==> src/rtl/qpu_exu_oitf_pkg.sv <==
// Shared widths and default queue depths for the QPU outstanding-instruction tracker.
package qpu_exu_oitf_pkg;

  localparam int QPU_RFIDX_REAL_WIDTH = 5;
  localparam int QPU_QUBIT_NUM        = 8;
  localparam int QPU_OITF_DEPTH       = 4;
  localparam int QPU_MOITF_DEPTH      = 4;

endpackage

==> src/rtl/qpu_exu_oitf_ptr.sv <==
// Circular-buffer bookkeeping for one tracking queue: wrap-bit pointers,
// per-entry valid bits and the full/empty/ready flags.
module qpu_exu_oitf_ptr #(
  parameter int DEPTH = 4,
  localparam int AW = $clog2(DEPTH)
) (
  input  logic             clk,
  input  logic             rst_n,
  input  logic             push,
  input  logic             pop,
  output logic [AW-1:0]    wr_idx,
  output logic [AW-1:0]    rd_idx,
  output logic [DEPTH-1:0] valid,
  output logic             empty,
  output logic             ready,
  output logic             push_fire
);

  logic [AW:0]      wr_ptr_reg;
  logic [AW:0]      rd_ptr_reg;
  logic [DEPTH-1:0] valid_reg;
  logic             full;
  logic             pop_fire;

  assign wr_idx = wr_ptr_reg[AW-1:0];
  assign rd_idx = rd_ptr_reg[AW-1:0];
  assign full   = (wr_idx == rd_idx) && (wr_ptr_reg[AW] != rd_ptr_reg[AW]);
  assign empty  = (wr_ptr_reg == rd_ptr_reg);
  assign ready  = !full;
  assign valid  = valid_reg;

  // Ready ignores a same-cycle pop, so a full queue never accepts a push.
  assign push_fire = push && !full;
  assign pop_fire  = pop && !empty;

  // DEPTH is a power of two, so plain increment wraps the index and toggles the wrap bit.
  always_ff @(posedge clk or negedge rst_n) begin
    if (!rst_n) begin
      wr_ptr_reg <= '0;
      rd_ptr_reg <= '0;
    end else begin
      if (push_fire) wr_ptr_reg <= wr_ptr_reg + (AW+1)'(1);
      if (pop_fire)  rd_ptr_reg <= rd_ptr_reg + (AW+1)'(1);
    end
  end

  generate
    for (genvar gi = 0; gi < DEPTH; gi++) begin : g_valid
      always_ff @(posedge clk or negedge rst_n) begin
        if (!rst_n) begin
          valid_reg[gi] <= 1'b0;
        end else if (push_fire && (wr_idx == AW'(gi))) begin
          valid_reg[gi] <= 1'b1;
        end else if (pop_fire && (rd_idx == AW'(gi))) begin
          valid_reg[gi] <= 1'b0;
        end
      end
    end
  endgenerate

endmodule

==> src/rtl/qpu_exu_oitf.sv <==
// Outstanding instruction tracker: in-order rd queue (OITF) and measure qubit-list
// queue (MOITF), with combinational hazard matching against the dispatching instruction.
module qpu_exu_oitf
  import qpu_exu_oitf_pkg::*;
#(
  parameter int OITF_DEPTH  = QPU_OITF_DEPTH,
  parameter int MOITF_DEPTH = QPU_MOITF_DEPTH,
  parameter int RFIDX_W     = QPU_RFIDX_REAL_WIDTH,
  parameter int QUBIT_NUM   = QPU_QUBIT_NUM
) (
  input  logic                 clk,
  input  logic                 rst_n,
  input  logic                 disp_oitf_ena,
  output logic                 disp_oitf_ready,
  input  logic                 disp_oitf_rs1en,
  input  logic                 disp_oitf_rs2en,
  input  logic                 disp_oitf_rdwen,
  input  logic [RFIDX_W-1:0]   disp_oitf_rs1idx,
  input  logic [RFIDX_W-1:0]   disp_oitf_rs2idx,
  input  logic [RFIDX_W-1:0]   disp_oitf_rdidx,
  output logic                 oitfrd_match_disprs1,
  output logic                 oitfrd_match_disprs2,
  output logic                 oitfrd_match_disprd,
  input  logic                 disp_moitf_ena,
  output logic                 disp_moitf_ready,
  input  logic                 disp_oitf_qfren,
  input  logic [QUBIT_NUM-1:0] disp_oitf_qubitlist,
  output logic                 oitfqf_match_dispql,
  input  logic                 oitf_ret_ena,
  output logic [RFIDX_W-1:0]   oitf_ret_rdidx,
  output logic                 oitf_ret_rdwen,
  input  logic                 moitf_ret_ena,
  output logic [QUBIT_NUM-1:0] moitf_ret_qubitlist,
  output logic                 oitf_empty,
  output logic                 moitf_empty
);

  localparam int OAW = $clog2(OITF_DEPTH);
  localparam int MAW = $clog2(MOITF_DEPTH);

  logic [OAW-1:0]         o_wr_idx, o_rd_idx;
  logic [OITF_DEPTH-1:0]  o_valid;
  logic                   o_push;
  logic [MAW-1:0]         m_wr_idx, m_rd_idx;
  logic [MOITF_DEPTH-1:0] m_valid;
  logic                   m_push;

  qpu_exu_oitf_ptr #(.DEPTH(OITF_DEPTH)) u_oitf_ptr (
    .clk       (clk),
    .rst_n     (rst_n),
    .push      (disp_oitf_ena),
    .pop       (oitf_ret_ena),
    .wr_idx    (o_wr_idx),
    .rd_idx    (o_rd_idx),
    .valid     (o_valid),
    .empty     (oitf_empty),
    .ready     (disp_oitf_ready),
    .push_fire (o_push)
  );

  qpu_exu_oitf_ptr #(.DEPTH(MOITF_DEPTH)) u_moitf_ptr (
    .clk       (clk),
    .rst_n     (rst_n),
    .push      (disp_moitf_ena),
    .pop       (moitf_ret_ena),
    .wr_idx    (m_wr_idx),
    .rd_idx    (m_rd_idx),
    .valid     (m_valid),
    .empty     (moitf_empty),
    .ready     (disp_moitf_ready),
    .push_fire (m_push)
  );

  // Payload needs no reset: every consumer is gated by a valid bit or the empty flag.
  logic [RFIDX_W-1:0]   oitf_rdidx_reg [OITF_DEPTH];
  logic [OITF_DEPTH-1:0] oitf_rdwen_reg;
  logic [QUBIT_NUM-1:0] moitf_ql_reg   [MOITF_DEPTH];

  always_ff @(posedge clk) begin
    if (o_push) begin
      oitf_rdidx_reg[o_wr_idx] <= disp_oitf_rdidx;
      oitf_rdwen_reg[o_wr_idx] <= disp_oitf_rdwen;
    end
    if (m_push) begin
      moitf_ql_reg[m_wr_idx] <= disp_oitf_qubitlist;
    end
  end

  logic [OITF_DEPTH-1:0]  hit_rs1, hit_rs2, hit_rd;
  logic [MOITF_DEPTH-1:0] hit_ql;

  generate
    for (genvar gi = 0; gi < OITF_DEPTH; gi++) begin : g_oitf_match
      logic live;
      assign live        = o_valid[gi] && oitf_rdwen_reg[gi];
      assign hit_rs1[gi] = live && (oitf_rdidx_reg[gi] == disp_oitf_rs1idx);
      assign hit_rs2[gi] = live && (oitf_rdidx_reg[gi] == disp_oitf_rs2idx);
      assign hit_rd[gi]  = live && (oitf_rdidx_reg[gi] == disp_oitf_rdidx);
    end
    for (genvar gi = 0; gi < MOITF_DEPTH; gi++) begin : g_moitf_match
      assign hit_ql[gi] = m_valid[gi] && (|(moitf_ql_reg[gi] & disp_oitf_qubitlist));
    end
  endgenerate

  assign oitfrd_match_disprs1 = disp_oitf_rs1en && (|hit_rs1);
  assign oitfrd_match_disprs2 = disp_oitf_rs2en && (|hit_rs2);
  assign oitfrd_match_disprd  = disp_oitf_rdwen && (|hit_rd);
  assign oitfqf_match_dispql  = disp_oitf_qfren && (|hit_ql);

  assign oitf_ret_rdidx      = oitf_empty  ? '0   : oitf_rdidx_reg[o_rd_idx];
  assign oitf_ret_rdwen      = oitf_empty  ? 1'b0 : oitf_rdwen_reg[o_rd_idx];
  assign moitf_ret_qubitlist = moitf_empty ? '0   : moitf_ql_reg[m_rd_idx];

endmodule

==> config.mk <==
export PLATFORM = asap7
export DESIGN_NAME = qpu_exu_oitf
export DESIGN_NICKNAME = d
export VERILOG_FILES = /design/src/rtl/qpu_exu_oitf_pkg.sv /design/src/rtl/qpu_exu_oitf_ptr.sv /design/src/rtl/qpu_exu_oitf.sv
export SDC_FILE = /design/constraint.sdc
export NUM_CORES = 1
export LEC_CHECK = 0
export BUFFER_PORTS_ARGS = -buffer_cell BUFx2_ASAP7_75t_R
export CELL_PAD_IN_SITES_DETAIL_PLACEMENT = 1
export CELL_PAD_IN_SITES_GLOBAL_PLACEMENT = 1
export CORE_MARGIN = 1
export CORE_UTILIZATION = 45
export CORNER = BC
export CTS_CLUSTER_DIAMETER = 40
export CTS_CLUSTER_SIZE = 40
export DETAILED_ROUTE_END_ITERATION = 6
export PLACE_DENSITY = 0.88
export SYNTH_ARGS = -nofsm -noshare
export SYNTH_HDL_FRONTEND = slang
export SYNTH_SLANG_ARGS = --single-unit
==> constraint.sdc <==
# times in ps, capacitances in fF
create_clock -name clk -period 280 [get_ports clk]
set_input_delay 56 -clock clk [delete_from_list [all_inputs] [get_ports clk]]
set_output_delay 56 -clock clk [all_outputs]
set_load 0.5 [all_outputs]
==> reports/qor.csv <==
metric;value;unit
Area growth syn-to-layout;13.6;%
status;complete, no violations;
TritonCTS Sinks;76;
PwrDens;41300;nW/um2
CP Capture Type;output port;
crit-path cells;NOR2x1, AND5x1, OA211x2, OR4x1, AND2x2, BUFx3;
Async SR Flop Fraction;26.3;%
Yosys top cell area share;22.9;%
Final Net Count;639;
pin count of the biggest net entering global routing;37;
Multi-input gate area;40.4;um2
Post-synth top cells;62 x INVx1, 61 x NAND2x1, 56 x DFFHQNx1, 45 x OAI22x1, 44 x XOR2x2;
TritonCTS buffer count;9;
DR vias/cell;7.15;
Fin. Hold Viols;0;
crit path kind;flop to output port;
worst ir drop on vdd;0.00774;V
antenna-violating nets left;0;
post-synthesis register bit count;76;
clock skew;2.47;ps
sw frac;38.1;%
crit-path max cell delay;50;ps
post-DP HPWL;1210;um
proportion of power drawn by the clock network;9.6;%
vias in the first global route;4822;
Root Buffer;BUFx4;
total global-route track usage;9.42;%
Hold Crit Class;input pin to asynchronous set/reset pin;
peak fanout along the critical path;3;
critical path's slowest cell;DFFASRHQNx1;
hold slack;14.2;ps
Psw;1270;uW
M2 Routed Length;611;um
unrepaired setup endpoints after global routing;yes;
max reg flops;32;
reg2reg setup slack;66;ps
sequential power share;31.8;%
Core ar.;156;um2
Hold-fix buffers, CTS;0;
Tot Pwr;3340;uW
setup slack at placement;22.6;ps
final wirelength;1650;um
most frequent cell after synthesis;INVx1;
internal power;2070;uW
Final Max Tran Viols;0;
post-synthesis cell type with the largest combined area;DFFHQNx1;
Avg Cell Area, Syn;0.137;um2
fin crit period;278;ps
WL per Instance;2.34;um
Max-cap violations;0;
Max Clk Rate;3590;MHz
number of placed I/O pins;55;
Register Area;24.1;um2
Worst setup SP type;flop;
M4 routed WL;133;um
via count;5025;
gpl congestion;0.544;
top_reg_cell synth;DFFHQNx1;
first-pass GRT wire length;2530;um
Initial DRC Count;120;
Mapped Area;71.2;um2
WP data required;224;ps
max_slew headroom;67.9;%
Initial Util;45.7;%
yosys warns;1;
Cells after Synth;518;
Core Rows;46;
final setup vio count;0;
number of iterations in the first detailed-routing pass;4;
Die Y;14.6;um
I/O Buffers;54;
Remaining Overflow, GRT;0;
largest cells by area after synthesis;DFFHQNx1 23%, DFFASRHQNx1 11%, XOR2x2 9.9%;
Die Wd;14.6;um
Logic pwr share;58.7;%
ant diodes;0;
worst setup margin;1.65;ps
ratio of cells with drive above 1 in the final layout;42.6;%
Clock transition at path regs;18;ps
slew of the pin with the lowest slew margin;103;ps
Remaining DRCs;0;
part of the cycle the worst path needs;99.4;%
wire length on M3;864;um
Arr. time, crit path;222;ps
Total Neg Setup Slack;0;ps
leakage power;0.0483;uW
CTS tree;done;
sequential fraction of the synthesis area;33.6;%
die area;212;um2
# fillers;1048;
post-synth cell types;39;
Max H-tree Level;3;
Skew-Pair Late Insertion Delay;47;ps
Max Root-Sink Buffers;2;
[cell usage in the layout (no fill, tap or decap), types with 20 or more instances in the layout]
cell type / n
TIEHIx1: 20
XOR2x2: 44
OA21x2: 20
OAI22x1: 45
BUFx3: 45
BUFx2: 53
DFFASRHQNx1: 20
OA211x2: 34
NAND2x1: 61
DFFHQNx1: 43
AO22x1: 20
INVx1: 61
[metal layers]
metal	global-route usage, %	part of all wire, %
M7	0	0
M2	20.9	37
M6	0	0
M5	2.10	2.3
M3	20.4	52
M4	2.11	8.1
[cell families (layout without fill, tap and decap cells)]
family / count (synthesis) / in the layout / share of synthesized area, %
other: 1 / 20 / 0.0615
buffers and inverters: 103 / 177 / 9.51
AOI/OAI and AO/OA: 149 / 149 / 25.9
DFF: 76 / 76 / 33.6
xor gates and xnor gates: 63 / 63 / 14.3
and+or+nand+nor: 126 / 126 / 16.7
[what timing repair did]
item	CTS	global route
resized for setup	13	3
setup buffers	21	13
endpoints found under the hold margin	0	0
endpoints found under the setup margin	11	9
pin swaps	0	15
[power by group through the flow]
stage	clock network [uW]	registers, uW	logic [uW]
floorplan	0	1010	1620
global placement	0	1110	1720
detailed placement	0	1110	1760
CTS	322	1070	1890
global route	333	1080	2040
finish	319	1060	1960
[layout make-up]
class                   instances  share of cell area (%)
multi-input cells             338                    50.0
inverters                      62                    3.37
repair buffers                 99                    9.92
clock inverters                 2                   0.180
tie cells                      20                    1.08
well taps                      92                    3.32
clock buffers                  14                    2.33
flip-flops and latches         76                    29.8
[critical path: cells and delay by family (launching register included)]
family / cells / cell delay, ps
compound gates: 1 / 26
flops: 1 / 50
simple gates: 4 / 85
buf+inv: 1 / 12
[metrics by stage]
step           utilization [%]  instances  cell area [um2]
2_1_floorplan                -        537             72.0
3_3_place_gp              48.5        653             75.5
3_5_place_dp              48.5        653             75.5
4_1_cts                   51.2        690             79.7
5_1_grt                   52.0        703             80.9
6_report                  52.0        703             80.9
[final timing paths]
check / start / end / depth (start not counted)
worst max-delay path: u_oitf_ptr.valid[0]$_DFFE_PN0P_ / oitfrd_match_disprs2 / 6
worst min-delay path: rst_n / u_moitf_ptr.valid[0]$_DFFE_PN0P_ / 1
worst max register to register: u_moitf_ptr.wr_ptr_reg[2]$_DFFE_PN0P_ / moitf_ql_reg[3][1]$_DFFE_PP_ / 5
worst min register to register: moitf_ql_reg[3][0]$_DFFE_PP_ / moitf_ql_reg[3][0]$_DFFE_PP_ / 1
max in group asynchronous: rst_n / u_oitf_ptr.wr_ptr_reg[2]$_DFFE_PN0P_ / 1
min in group clk: oitf_ret_ena / u_oitf_ptr.rd_ptr_reg[0]$_DFFE_PN0P_ / 3
Power figures use the tool's default switching activity.
